## src/rtl/riscv_pkg.sv

```systemverilog
// Shared RISC-V core definitions: datapath width, reset/bubble encodings,
// base opcodes used by the control unit, and the fetch-stage action decode.
package riscv_pkg;

  localparam int          XLEN      = 32;
  localparam logic [31:0] RESET_PC  = 32'h0000_0000;
  localparam logic [31:0] NOP_INSTR = 32'h0000_0013;  // addi x0,x0,0

  // RV32I base opcodes (instr[6:0]).
  typedef enum logic [6:0] {
    OP_LOAD   = 7'b0000011,
    OP_IMM    = 7'b0010011,
    OP_AUIPC  = 7'b0010111,
    OP_STORE  = 7'b0100011,
    OP_REG    = 7'b0110011,
    OP_LUI    = 7'b0110111,
    OP_BRANCH = 7'b1100011,
    OP_JALR   = 7'b1100111,
    OP_JAL    = 7'b1101111
  } opcode_e;

  // What the fetch stage does on the coming clock edge.
  typedef enum logic [1:0] {
    ACT_FETCH,     // accept imem_instr, advance PC
    ACT_WAIT,      // memory not ready: insert a bubble, hold PC
    ACT_STALL,     // decode hold: freeze everything
    ACT_REDIRECT   // branch/jump: flush and load the target
  } fetch_act_e;

  // Priority is redirect > stall > wait > normal.
  function automatic fetch_act_e fetch_action(input logic redirect,
                                              input logic stall,
                                              input logic ready);
    if (redirect)   return ACT_REDIRECT;
    else if (stall) return ACT_STALL;
    else if (!ready) return ACT_WAIT;
    else            return ACT_FETCH;
  endfunction

endpackage

```

## src/rtl/fetch_pc_reg.sv

```systemverilog
// Program counter register with its next-PC mux, +4 adder and the
// word-alignment mask applied to redirect targets.
module fetch_pc_reg
  import riscv_pkg::*;
(
  input  logic            clk,
  input  logic            reset,
  input  fetch_act_e      act,
  input  logic [XLEN-1:0] redirect_pc,
  output logic [XLEN-1:0] pc,
  output logic [XLEN-1:0] pc4
);

  localparam logic [XLEN-1:0] ALIGN_MASK = ~XLEN'(3);

  logic [XLEN-1:0] pc_next;

  // Sequential +4 wraps modulo 2^XLEN by construction.
  assign pc4 = pc + XLEN'(4);

  // Select the next PC from the action decoded for this edge.
  always_comb begin
    // NOTE: default first so every path assigns pc_next and no latch is inferred.
    pc_next = pc;
    case (act)
      ACT_REDIRECT: pc_next = redirect_pc & ALIGN_MASK;
      ACT_FETCH:    pc_next = pc4;
      default:      pc_next = pc;  // stall and wait both hold
    endcase
  end

  // PC state register.
  always_ff @(posedge clk or negedge reset) begin
    // NOTE: non-blocking assignments for all sequential state.
    if (!reset) pc <= RESET_PC;
    else        pc <= pc_next;
  end

endmodule

```

## src/rtl/fetch_stage.sv

```systemverilog
// Instruction-fetch stage: drives imem_addr from the PC and registers the
// fetched word into the fetch/decode pipeline register, inserting bubbles
// on redirect flushes and memory wait states.
module fetch_stage
  import riscv_pkg::*;
(
  input  logic            clk,
  input  logic            reset,
  output logic [XLEN-1:0] imem_addr,
  input  logic [31:0]     imem_instr,
  input  logic            imem_ready,
  input  logic            stall,
  input  logic            redirect,
  input  logic [XLEN-1:0] redirect_pc,
  output logic [31:0]     instr_p,
  output logic [XLEN-1:0] pc_p,
  output logic [XLEN-1:0] pc4_p,
  output logic            valid_p,
  output logic            misalign_err,
  output logic [31:0]     fetch_cnt
);

  fetch_act_e      act;
  logic [XLEN-1:0] pc;
  logic [XLEN-1:0] pc4;

  assign act       = fetch_action(redirect, stall, imem_ready);
  assign imem_addr = pc;

  fetch_pc_reg u_pc (
    .clk         (clk),
    .reset       (reset),
    .act         (act),
    .redirect_pc (redirect_pc),
    .pc          (pc),
    .pc4         (pc4)
  );

  // Fetch/decode register: load on fetch, bubble on redirect/wait, hold on stall.
  always_ff @(posedge clk or negedge reset) begin
    if (!reset) begin
      instr_p <= NOP_INSTR;
      pc_p    <= '0;
      pc4_p   <= '0;
      valid_p <= 1'b0;
    end else begin
      case (act)
        ACT_FETCH: begin
          instr_p <= imem_instr;
          pc_p    <= pc;
          pc4_p   <= pc4;
          valid_p <= 1'b1;
        end
        ACT_REDIRECT, ACT_WAIT: begin
          instr_p <= NOP_INSTR;
          valid_p <= 1'b0;
        end
        default: ;  // stall: hold everything
      endcase
    end
  end

  // Sticky misaligned-target flag and delivered-instruction counter.
  always_ff @(posedge clk or negedge reset) begin
    if (!reset) begin
      misalign_err <= 1'b0;
      fetch_cnt    <= '0;
    end else begin
      if (act == ACT_REDIRECT && redirect_pc[1:0] != 2'b00)
        misalign_err <= 1'b1;
      if (act == ACT_FETCH)
        fetch_cnt <= fetch_cnt + 32'd1;
    end
  end

endmodule

```

## config.mk

```make
export PLATFORM = asap7
export DESIGN_NAME = fetch_stage
export DESIGN_NICKNAME = d
export VERILOG_FILES = /design/src/rtl/riscv_pkg.sv /design/src/rtl/fetch_pc_reg.sv /design/src/rtl/fetch_stage.sv
export SDC_FILE = /design/constraint.sdc
export NUM_CORES = 1
export LEC_CHECK = 0
export ABC_CLOCK_PERIOD_IN_PS = 660
export BUFFER_PORTS_ARGS = -buffer_cell BUFx2_ASAP7_75t_R
export CAP_MARGIN = 20
export CORE_MARGIN = 1.5
export CORE_UTILIZATION = 31
export CORNER = TC
export DETAILED_ROUTE_END_ITERATION = 12
export HOLD_SLACK_MARGIN = 12.0
export SETUP_SLACK_MARGIN = 5.0
export SYNTH_ARGS = -nofsm -noshare
export SYNTH_HDL_FRONTEND = slang
export SYNTH_HIERARCHICAL = 1
export SYNTH_MINIMUM_KEEP_SIZE = 0
export SYNTH_SLANG_ARGS = --single-unit
```

## constraint.sdc

```tcl
# times in ps, capacitances in fF
create_clock -name clk -period 660 [get_ports clk]
set_clock_uncertainty 20 [all_clocks]
set_input_delay 99 -clock clk [delete_from_list [all_inputs] [get_ports clk]]
set_output_delay 99 -clock clk [all_outputs]
set_load 2 [all_outputs]
```

Yosys cells after proc, flatten, opt, wreduce, memory -nomap -nowiden
Index checks and enable logic that the tools add are counted.
Widths: inputs -> output; s select.
- bits in registers: 162
- reductions and logical operators: 6
- equality and inequality tests: 2
- add/subtract/negate cells: 2
- mux-type cells: 6
- operator list (cell ; count):
    $pmux 32 s2 ; 2
    $add 32x1->32 const B ; 1
    $add 32x3->32 const B ; 1
    $reduce_bool 2->1 ; 3
    $mux 2 ; 2
    $eq 2x1->1 const B ; 1
    $eq 2x2->1 const B ; 1
    $logic_not 2->1 ; 1
    $pmux 1 s2 ; 1
    $reduce_or 2->1 ; 1
    $logic_and 1x1->1 ; 1
    $mux 1 ; 1

Depth between registers and ports, before layout
Gate-level depths: netlist of run 1.
- depth in word-level cells: 6
- mapped depth: 9
- depth with buffers taken out: 7

Hierarchy
Netlist of run 1, hierarchy kept.
- modules (own cells, without submodules) (module ; sequential area each (um^2) ; area an instance (um^2) ; cells each ; instances):
    fetch_stage ; 49.280 ; 85.439 ; 564 ; 1
    fetch_pc_reg ; 11.372 ; 35.517 ; 269 ; 1

Worst setup path after synthesis of run 1
Ideal clock, no wire load.
- path type: reg-to-reg
- start: register u_pc.pc[3]
- end: register pc4_p[31]
- clock period less this slack: 381.5 ps
- library setup time: 19.9 ps
- arrival time: 341.6 ps
- path buffers: 2
- required time: 620.1 ps
- cell stages (with the launch flop): 10
- slack: 278.5 ps
- cell sequence: DFFASRHQNx1 > OR5x1 > BUFx3 > OR4x1 > BUFx6f > NOR2x2 > AND3x1 > XNOR2x2 > AND3x1 > AO21x1
- longest elaborated chain between the ends: 1
- RTL lines (element ; RTL line ; RTL):
    start: declaration ; fetch_pc_reg.sv:10 ; output logic [XLEN-1:0] pc,
    start signal: assignment ; fetch_pc_reg.sv:36 ; else pc <= pc_next;
    $add 32x3->32 ; fetch_pc_reg.sv:19 ; assign pc4 = pc + XLEN'(4);
    net pc4[31] ; fetch_stage.sv:25 ; logic [XLEN-1:0] pc4;
    end signal: assignment ; fetch_stage.sv:51 ; pc4_p <= pc4;
    end: declaration ; fetch_stage.sv:17 ; output logic [XLEN-1:0] pc4_p,
The timed path passes the listed nets, and every way through them passes these cells.
A chain may end at the register's enable or synchronous reset.

Final worst setup path of run 1
Same ends and word-level chain as after synthesis.

==> results of run 1 <==
-- logic make-up (layout without fill, tap and decap cells) --
family,Yosys count,after routing,synth area share
AO/OA/AOI/OAI,173,173,0.153
AND/OR/NAND/NOR,217,217,0.169
other,3,164,0.00108
XOR/XNOR,56,56,0.0765
flip-flops,160,160,0.501
buffers and inverters,224,471,0.0986
-- stage by stage --
step	util	std cells	area, um^2
floorplan	-	994	128
global placement	0.378	1318	145
detailed placement	0.378	1318	145
CTS	0.399	1384	153
global route	0.399	1385	153
finish	0.399	1385	153
-- state kept, by name, summed over array words and instances (netlist names) --
register,cells
pc4_p,32
u_pc/pc,30
valid_p,1
instr_p,32
fetch_cnt,32
pc_p,32
misalign_err,1
-- power by group through the flow --
stage,sequential [W],combinational [W],clock [W]
global placement,0.000306,0.000223,0
detailed placement,0.000306,0.000224,0
global route,0.000304,0.000239,0.000273
finish,0.000301,0.000225,0.000262
floorplan,0.000298,0.000152,0
CTS,0.000301,0.000228,0.000265
-- final timing paths --
kind / start / to / slack, ps
setup reg to reg: u_pc/pc[3]$_DFFE_PN0P_ / pc4_p[31]$_DFFE_PN0P_ / 215
hold / removal: reset / pc_p[25]$_DFFE_PN0P_ / 18
setup / recovery: u_pc/pc[3]$_DFFE_PN0P_ / pc4_p[31]$_DFFE_PN0P_ / 215
max in group asynchronous: reset / pc4_p[17]$_DFFE_PN0P_ / 412
hold reg to reg: instr_p[4]$_DFFE_PN1P_ / instr_p[4]$_DFFE_PN1P_ / 37
min in group clk: redirect / misalign_err$_DFFE_PN0P_ / 20
-- cell type report --
type | instances | area (um^2)
well taps | 144 | 4.20
tie cells | 164 | 7.17
inverters | 169 | 7.42
repair buffers | 270 | 19.9
clock buffers | 20 | 3.98
flip-flops and latches | 160 | 60.7
fillers | 1931 | 230
clock inverters | 12 | 1.41
multi-input cells | 446 | 48.2
-- placed cells by master (no fill, tap or decap), types with 4 or more instances in the layout --
master         n
XNOR2x2       35
TIEHIx1      160
OA211x2       12
AND2x2        13
TIELOx1        4
AO32x1        32
AND3x1        69
XNOR2x1       19
BUFx2        262
OR5x1         19
NAND2x1       15
OR2x2         19
NOR2x1        10
BUFx3          6
BUFx10        19
OR3x1         31
OA222x2        4
AOI21x1        9
DFFASRHQNx1  160
OA21x2        11
OR4x1         34
INVx1        168
OAI21x1       10
AO21x1        78
-- what timing repair did --
| item | CTS | global route |
|---|---|---|
| endpoints found under the hold margin | 34 | 1 |
| setup endpoints to repair | 0 | 0 |
| setup buffers | 0 | 0 |
| hold buffers | 34 | 1 |
-- metal layers --
layer | global-route usage | wire length [um] | share of wire
M2 | 0.174 | 1260 | 0.38
M4 | 0.0328 | 371 | 0.11
M5 | 0.0256 | 144 | 0.043
M7 | 0 | 0 | 0
M6 | 0 | 0 | 0
M3 | 0.148 | 1540 | 0.46
-- critical path: cells and delay by family, from the launching register on --
family,cells,cell delay [ps]
compound gates,1,17
flops,1,85
simple gates,5,268
xor+xnor,1,30
==> impl_metrics.tcl, run 1 <==
set metrics [dict create \
    die_area_um2 518 \
    synth.avg_cell_area_um2 0.145 \
    synth.distinct_cells 39 \
    htreeDepth 4 \
    gp_congestion 0.557 \
    final-setup-viol-count 0 \
    setup_ws_ps 215 \
    p_int_w 0.000508 \
    net-switching-power_w 0.000280 \
    num_rows 72 \
    slew_headroom 0.00635 \
    synth_flop_cell "DFFASRHQNx1" \
    clkPwrFrac 0.332 \
    hold_viol_final 0 \
    cts_resized 0 \
    area_delta_synth_final_pct 26.5 \
    yosys-top-cells-count "INVx1, DFFASRHQNx1, AO21x1, AND3x1, BUFx2" \
    grtUsageTotal 0.0773 \
    start_util 0.316 \
    cp_slowest_stage_delay_ps 85 \
    io_pins 231 \
    crit_path_frequent_cell "AND3x1" \
    yosys_warnings 33 \
    core_um2 383 \
    grt-ovfl-total 0 \
    peakVddDrop_uv 1630 \
    synth_cells 833 \
    fp.dieH_um 22.8 \
    drv_slew 0 \
    power.share.combinational 0.286 \
    leakagePower_nw 102 \
    num_antenna_cells 0 \
    rsz0062_at_grt "false" \
    initialDrtViolationCount 196 \
    via_per_inst 6.94 \
    grt_pass1_vias 8791 \
    cts_inserted_buffers 17 \
    power_density_mw_per_mm2 5150 \
    cts_tree "done" \
    synth_area_leaders "DFFASRHQNx1, INVx1, AO21x1, AND3x1, XNOR2x2" \
    fmax_mhz 2250 \
    required_ps 706 \
    die_x_um 22.8 \
    ys_seq_area_frac 0.501 \
    drc 0 \
    clock_sinks 160 \
    synth_top_area_frac 0.501 \
    via_count 9609 \
    dp_slack_ps 181 \
    sequentialPowerShare 0.382 \
    hp-class "in2async" \
    grt_start_max_net_pins 87 \
    syn_area_um2 121 \
    clock_path_buffers 2 \
    arrival_ps 491 \
    clkTransAtPathRegs_ps 18 \
    start_kind "flop" \
    root_buffer "BUFx4" \
    grt_pass1_wl_um 4980 \
    cp-end-kind "flop" \
    ant_nets 0 \
    holdWs_ps 17.7 \
    wl_um 3320 \
    critPathSlowestCell "OR4x1" \
    tns_ps 0 \
    first_pass_iters 4 \
    synth.most_common_cell "INVx1" \
    portBuffers 228 \
    hpwlAfterDp_um 2390 \
    fin_nets 1297 \
    worst_pin_slew_ps 318 \
    status "completed" \
    timing.max_cap.violations 0 \
    reg2reg_depth 7 \
    timing.final.crit_share 0.674 \
    synth-seq-cells 160 \
    synthArstFlopShare 1.00 \
    period_minus_slack_ps 445 \
    swShare 0.355 \
    avgRoutedWirePerCell_um 2.39 \
    worstPathCellList "OR5x1, OR4x1, NOR2x2, AND3x1, XNOR2x2, AND3x1, AO21x1" \
    p_total_w 0.000788 \
    synth_top_area_cell "DFFASRHQNx1" \
    drive_gt1_frac 0.330 \
    clk_latency_ps 88 \
    critical_path_class "reg2reg" \
    crit_fanout 11 \
]
Note: power is estimated with default switching activity, not from simulation.
==> inputs of run 2 (changes only) <==
- ABC_CLOCK_PERIOD_IN_PS: 660 -> 410
- clock period: 660 -> 410 ps (I/O delays scaled with it)
==> run 2 against run 1 <==
Compared with the run above:
- wire length grew 5.0%
- fmax grew 15%
- non-clock buffer count grew 150
- hold slack gained 0.70 ps
- sequential power grew 57%
- setup slack lost 190 ps
- final area grew 7.4%
- total power grew 66%
- clock power grew 64%
- combinational power grew 80%
- sequential share of layout area shrank 2.7 points
==> impl_metrics.tcl, run 2 (same netlist as run 1, synthesis figures left out) <==
set metrics [dict create \
    status "completed" \
    fin_nets 1447 \
    via_count 10200 \
    p_total_w 0.00131 \
    p_int_w 0.000870 \
    grt_start_max_net_pins 67 \
    initialDrtViolationCount 220 \
    cp-end-kind "flop" \
    area_delta_synth_final_pct 35.8 \
    start_kind "flop" \
    grt-busiest-layer "M2" \
    clk_latency_ps 88 \
    hpwlAfterDp_um 2460 \
    min_to "u_pc/pc[31]$_DFFE_PN0P_" \
    post-cts-setup-buffers 0 \
    grt_pass1_vias 9530 \
    via_per_inst 6.66 \
    power.share.combinational 0.309 \
    final_cell_mix "BUFx2, INVx1, DFFASRHQNx1, TIEHIx1, AO21x1" \
    power_density_mw_per_mm2 7960 \
    gp_congestion 0.572 \
    net-switching-power_w 0.000438 \
    die_area_um2 518 \
    hp-class "in2reg" \
    grt_use_m2 0.180 \
    start_util 0.316 \
    num_antenna_cells 0 \
    worstPathCellList "OR5x1, OR4x1, OR3x2, NOR2x1, OA21x2, AND3x1, AO21x1" \
    htreeDepth 4 \
    die_x_um 22.8 \
    leakagePower_nw 115 \
    peakVddDrop_uv 3000 \
    num_rows 72 \
    fillers 1949 \
    slew_headroom 0.276 \
    m4_usage 0.0326 \
    timing.rr.start "u_pc/pc[5]$_DFFE_PN0P_" \
    root_buffer "BUFx4" \
    arrival_ps 434 \
    drv_slew 0 \
    clkPwrFrac 0.329 \
    hold_depth 5 \
    multiInputGateArea_um2 48.2 \
    period_minus_slack_ps 387 \
    worst_pin_slew_ps 232 \
    core_um2 383 \
    ant_nets 0 \
    swShare 0.335 \
    clock_sinks 160 \
    clkTransAtPathRegs_ps 18 \
    cts_inserted_buffers 17 \
    drc 0 \
    use_m3 0.159 \
    dp_cells 1337 \
    stdcell_count 1534 \
    grt_pass1_wl_um 5240 \
    fmax_mhz 2580 \
    fp.dieH_um 22.8 \
    sequentialPowerShare 0.363 \
    clock_path_buffers 2 \
    rsz0062_at_grt "false" \
    critical_path_class "reg2reg" \
    min-delay-start "redirect_pc[31]" \
    io_pins 231 \
    cts_tree "done" \
    avgRoutedWirePerCell_um 2.27 \
    portBuffers 228 \
    grtUsageTotal 0.0809 \
    cts_resized 0 \
    final_common_cell "BUFx2" \
    final-setup-viol-count 0 \
    hold_viol_final 0 \
    r2r_end "pc4_p[29]$_DFFE_PN0P_" \
    tns_ps 0 \
    grt-ovfl-total 0 \
    timing.max_cap.violations 0 \
    critPathSlowestCell "OR4x1" \
    regArea_um2 60.7 \
    timing.final.crit_share 0.945 \
    first_pass_iters 4 \
    r2r_slack_ps 23 \
    reg2reg_depth 7 \
    drive_gt1_frac 0.401 \
    wl_um 3480 \
    required_ps 457 \
    cp_slowest_stage_delay_ps 77 \
    crit_fanout 11 \
]
==> run 2: changes by cell type in the layout (fill, tap and decap cells not counted) <==
cell	before	now
BUFx2	262	393
BUFx3	6	23
BUFx6f	1	3
BUFx8	0	5
CKINVDCx6p67	1	0
INVx5	3	1
INVx6	3	0
==> run 2: routing by layer <==
layer	vias to the layer above	wire length, um
M1	3688	-
M2	5670	1300
M3	711	1670
M4	147	385
M5	0	132
M6	0	0
M7	-	0
==> run 2: worst max-delay path, delay by kind of cell, from the launching register on <==
family / cells / cell delay, ps
compound gates: 2 / 38
flops: 1 / 72
simple gates: 5 / 232
==> run 2: worst max path at each step <==
stage	from	to	slack (ps)	cells past startpoint
final	u_pc/pc[5]$_DFFE_PN0P_	pc4_p[29]$_DFFE_PN0P_	23	7
after detailed placement	u_pc/pc[5]$_DFFE_PN0P_	pc4_p[29]$_DFFE_PN0P_	34	7
after CTS	u_pc/pc[5]$_DFFE_PN0P_	pc4_p[29]$_DFFE_PN0P_	27	7
after floorplan	u_pc/pc[3]$_DFFE_PN0P_	pc4_p[31]$_DFFE_PN0P_	29	9
after global placement	u_pc/pc[5]$_DFFE_PN0P_	pc4_p[29]$_DFFE_PN0P_	34	7
after global routing	u_pc/pc[5]$_DFFE_PN0P_	pc4_p[29]$_DFFE_PN0P_	16	7
==> run 2: cell type report <==
| cell class | count | area share |
|---|---|---|
| clock buffers | 25 | 0.0296 |
| clock inverters | 6 | 0.00311 |
| inverters | 169 | 0.0452 |
| multi-input cells | 446 | 0.294 |
| flip-flops and latches | 160 | 0.369 |
| well taps | 144 | 0.0256 |
| tie cells | 164 | 0.0437 |
| repair buffers | 420 | 0.190 |
==> run 2: power by group through the flow <==
stage	combinational [W]	sequential, W	clock [W]
global placement	0.000379	0.000482	0
global route	0.000426	0.000478	0.000450
finish	0.000404	0.000474	0.000430
floorplan	0.000245	0.000480	0
detailed placement	0.000380	0.000482	0
CTS	0.000407	0.000474	0.000437
==> run 2: what timing repair did <==
item	in CTS	in global routing
hold endpoints to repair	114	2
hold buffers	164	2
endpoints found under the setup margin	0	0
==> run 2: per-stage QoR <==
stage | utilization | area, um^2 | hold WS, ps | setup slack, ps
2_1_floorplan | - | 128 | 14.8 | 28.5
3_3_place_gp | 0.383 | 147 | 37.5 | 33.8
3_5_place_dp | 0.383 | 147 | 37.2 | 33.8
4_1_cts | 0.428 | 164 | 12.0 | 27.3
5_1_grt | 0.429 | 164 | 12.2 | 15.9
6_report | 0.429 | 164 | 18.4 | 22.7
==> inputs of run 3 (changes only) <==
- CORE_ASPECT_RATIO: unset -> 2
- CORE_UTILIZATION: 31 -> 55
- PLACE_DENSITY: unset -> 0.82
- SLEW_MARGIN: unset -> 20
==> run 3 against run 2 <==
Compared with the run above:
- cell count grew 0.26%
- total power shrank 1.4%
- count of clock-buffer cells in the layout fell by 3
- combinational power about the same
- critical path type unchanged
- critical endpoint unchanged
==> impl_metrics.tcl, run 3 (same netlist as run 1, synthesis figures left out) <==
set metrics [dict create \
    endpoint "pc4_p[29]$_DFFE_PN0P_" \
    cp-end-kind "flop" \
    swShare 0.345 \
    grtUsageTotal 0.127 \
    start_util 0.558 \
    first_pass_iters 4 \
    reg2reg_depth 7 \
    power_density_mw_per_mm2 7860 \
    die_x_um 13.5 \
    cp_slowest_stage_delay_ps 74 \
    clock_sinks 160 \
    area_delta_synth_final_pct 35.6 \
    wl_um 3430 \
    worst_pin_slew_ps 192 \
    critical_path_class "reg2reg" \
    crit_fanout 11 \
    htreeDepth 4 \
    critPathSlowestCell "DFFASRHQNx1" \
    hpwlAfterDp_um 2380 \
    route.m3.wl_um 1870 \
    gp_congestion 0.600 \
    via_per_inst 6.74 \
    fp.dieH_um 24.0 \
    drc 0 \
    worstPathCellList "OR5x1, OR4x2, OR3x2, NOR2x1, OA21x2, AND3x1, AO21x1" \
    clkPwrFrac 0.318 \
    net-switching-power_w 0.000445 \
    tns_ps 0 \
    dr_wl_m4_um 528 \
    peakVddDrop_uv 4760 \
    r2r_end "pc4_p[29]$_DFFE_PN0P_" \
    rsz0062_at_grt "false" \
    cts_inserted_buffers 17 \
    initialDrtViolationCount 211 \
    grt_start_max_net_pins 67 \
    p_int_w 0.000845 \
    fmax_mhz 2580 \
    clk_latency_ps 86 \
    final-setup-viol-count 0 \
    timing.final.crit_share 0.946 \
    core_um2 217 \
    drive_gt1_frac 0.400 \
    critPathBufInv 0 \
    num_rows 77 \
    drt-m2-wl_um 905 \
    sequentialPowerShare 0.371 \
    startpoint "u_pc/pc[5]$_DFFE_PN0P_" \
    final_common_cell "BUFx2" \
    status "completed" \
    grt-ovfl-total 0 \
    ant_nets 0 \
    clkTransAtPathRegs_ps 17 \
    timing.rr.start "u_pc/pc[5]$_DFFE_PN0P_" \
    power.share.combinational 0.311 \
    hold_viol_final 0 \
    root_buffer "BUFx4" \
    io_pins 231 \
    fillers 970 \
    die_area_um2 323 \
    period_minus_slack_ps 388 \
    arrival_ps 433 \
    grt_pass1_wl_um 5240 \
    holdWs_ps 19.6 \
    slew_headroom 0.400 \
    portBuffers 228 \
    post-cts-setup-buffers 0 \
    leakagePower_nw 114 \
    timing.max_cap.violations 0 \
    start_kind "flop" \
    grt_pass1_vias 9712 \
    p_total_w 0.00129 \
    via_count 10400 \
    hp-class "in2reg" \
    fin_nets 1440 \
    avgRoutedWirePerCell_um 2.23 \
    clock_path_buffers 2 \
    required_ps 455 \
    path_delay_family "simple AND/OR/NAND/NOR gates" \
    final_cell_mix "BUFx2, INVx1, DFFASRHQNx1, TIEHIx1, AO21x1" \
    r2r_slack_ps 22 \
    cts_tree "done" \
    drv_slew 0 \
    worstSetupPathDepth 7 \
    num_antenna_cells 0 \
]
[run 3: cell types whose count changed in the layout (fill, tap and decap cells not counted)]
cell          before  now
BUFx3             23   20
OR4x1             34   33
INVx4              3    5
BUFx8              5    4
INVx5              1    2
BUFx2            393  389
BUFx10            19   17
OR4x2              1    2
CKINVDCx5p33       0    1
[run 3: how the worst min path moves through the flow]
| stage | startpoint | end | depth (start not counted) |
|---|---|---|---|
| 2_1_floorplan | reset | instr_p[0]$_DFFE_PN1P_ | 0 |
| 3_3_place_gp | instr_p[4]$_DFFE_PN1P_ | instr_p[4]$_DFFE_PN1P_ | 1 |
| 3_5_place_dp | instr_p[1]$_DFFE_PN1P_ | instr_p[1]$_DFFE_PN1P_ | 1 |
| 4_1_cts | redirect_pc[11] | u_pc/pc[11]$_DFFE_PN0P_ | 4 |
| 5_1_grt | redirect_pc[6] | u_pc/pc[6]$_DFFE_PN0P_ | 4 |
| 6_report | redirect_pc[6] | u_pc/pc[6]$_DFFE_PN0P_ | 4 |
[run 3: metal layers]
metal | share of wire | GRT usage
M4 | 0.15 | 0.0604
M7 | 0 | 0
M6 | 0 | 0
M5 | 0.036 | 0.0323
M2 | 0.26 | 0.237
M3 | 0.55 | 0.285
[run 3: through the flow]
step | utilization | setup WS (ps) | area [um^2] | std cells
after global placement | 0.678 | 18.1 | 147 | 1344
after CTS | 0.755 | 18.8 | 164 | 1531
after detailed placement | 0.678 | 15.7 | 147 | 1344
final | 0.757 | 22.1 | 164 | 1538
after global routing | 0.757 | 18.6 | 164 | 1538
after floorplan | - | 28.5 | 128 | 994
[run 3: area by class of cell]
cell class              instances  area [um^2]  share of cell area
flip-flops and latches        160         60.7               0.370
multi-input cells             446         48.3               0.294
repair buffers                413         30.6               0.187
inverters                     169         7.42              0.0452
tie cells                     164         7.17              0.0437
well taps                     154         4.49              0.0274
clock buffers                  22         4.27              0.0260
clock inverters                10         1.11             0.00676
[run 3: power by group through the flow]
stage	Clock, W	Sequential (W)	Combinational [W]
after floorplan	0	0.000480	0.000245
after global placement	0	0.000483	0.000368
after detailed placement	0	0.000485	0.000370
after CTS	0.000410	0.000477	0.000396
after global routing	0.000426	0.000481	0.000419
final	0.000410	0.000478	0.000401
[run 3: tightest hold or removal path: stages]
cell	delay [ps]
BUFx2	16
BUFx2	18
BUFx2	17
OA222x2	27
[run 3: timing repair]
item                                    4_1_cts  5_1_grt
hold endpoints to repair                    100        8
gates resized for setup                       0        1
endpoints found under the setup margin        0        1
hold buffers                                155        7
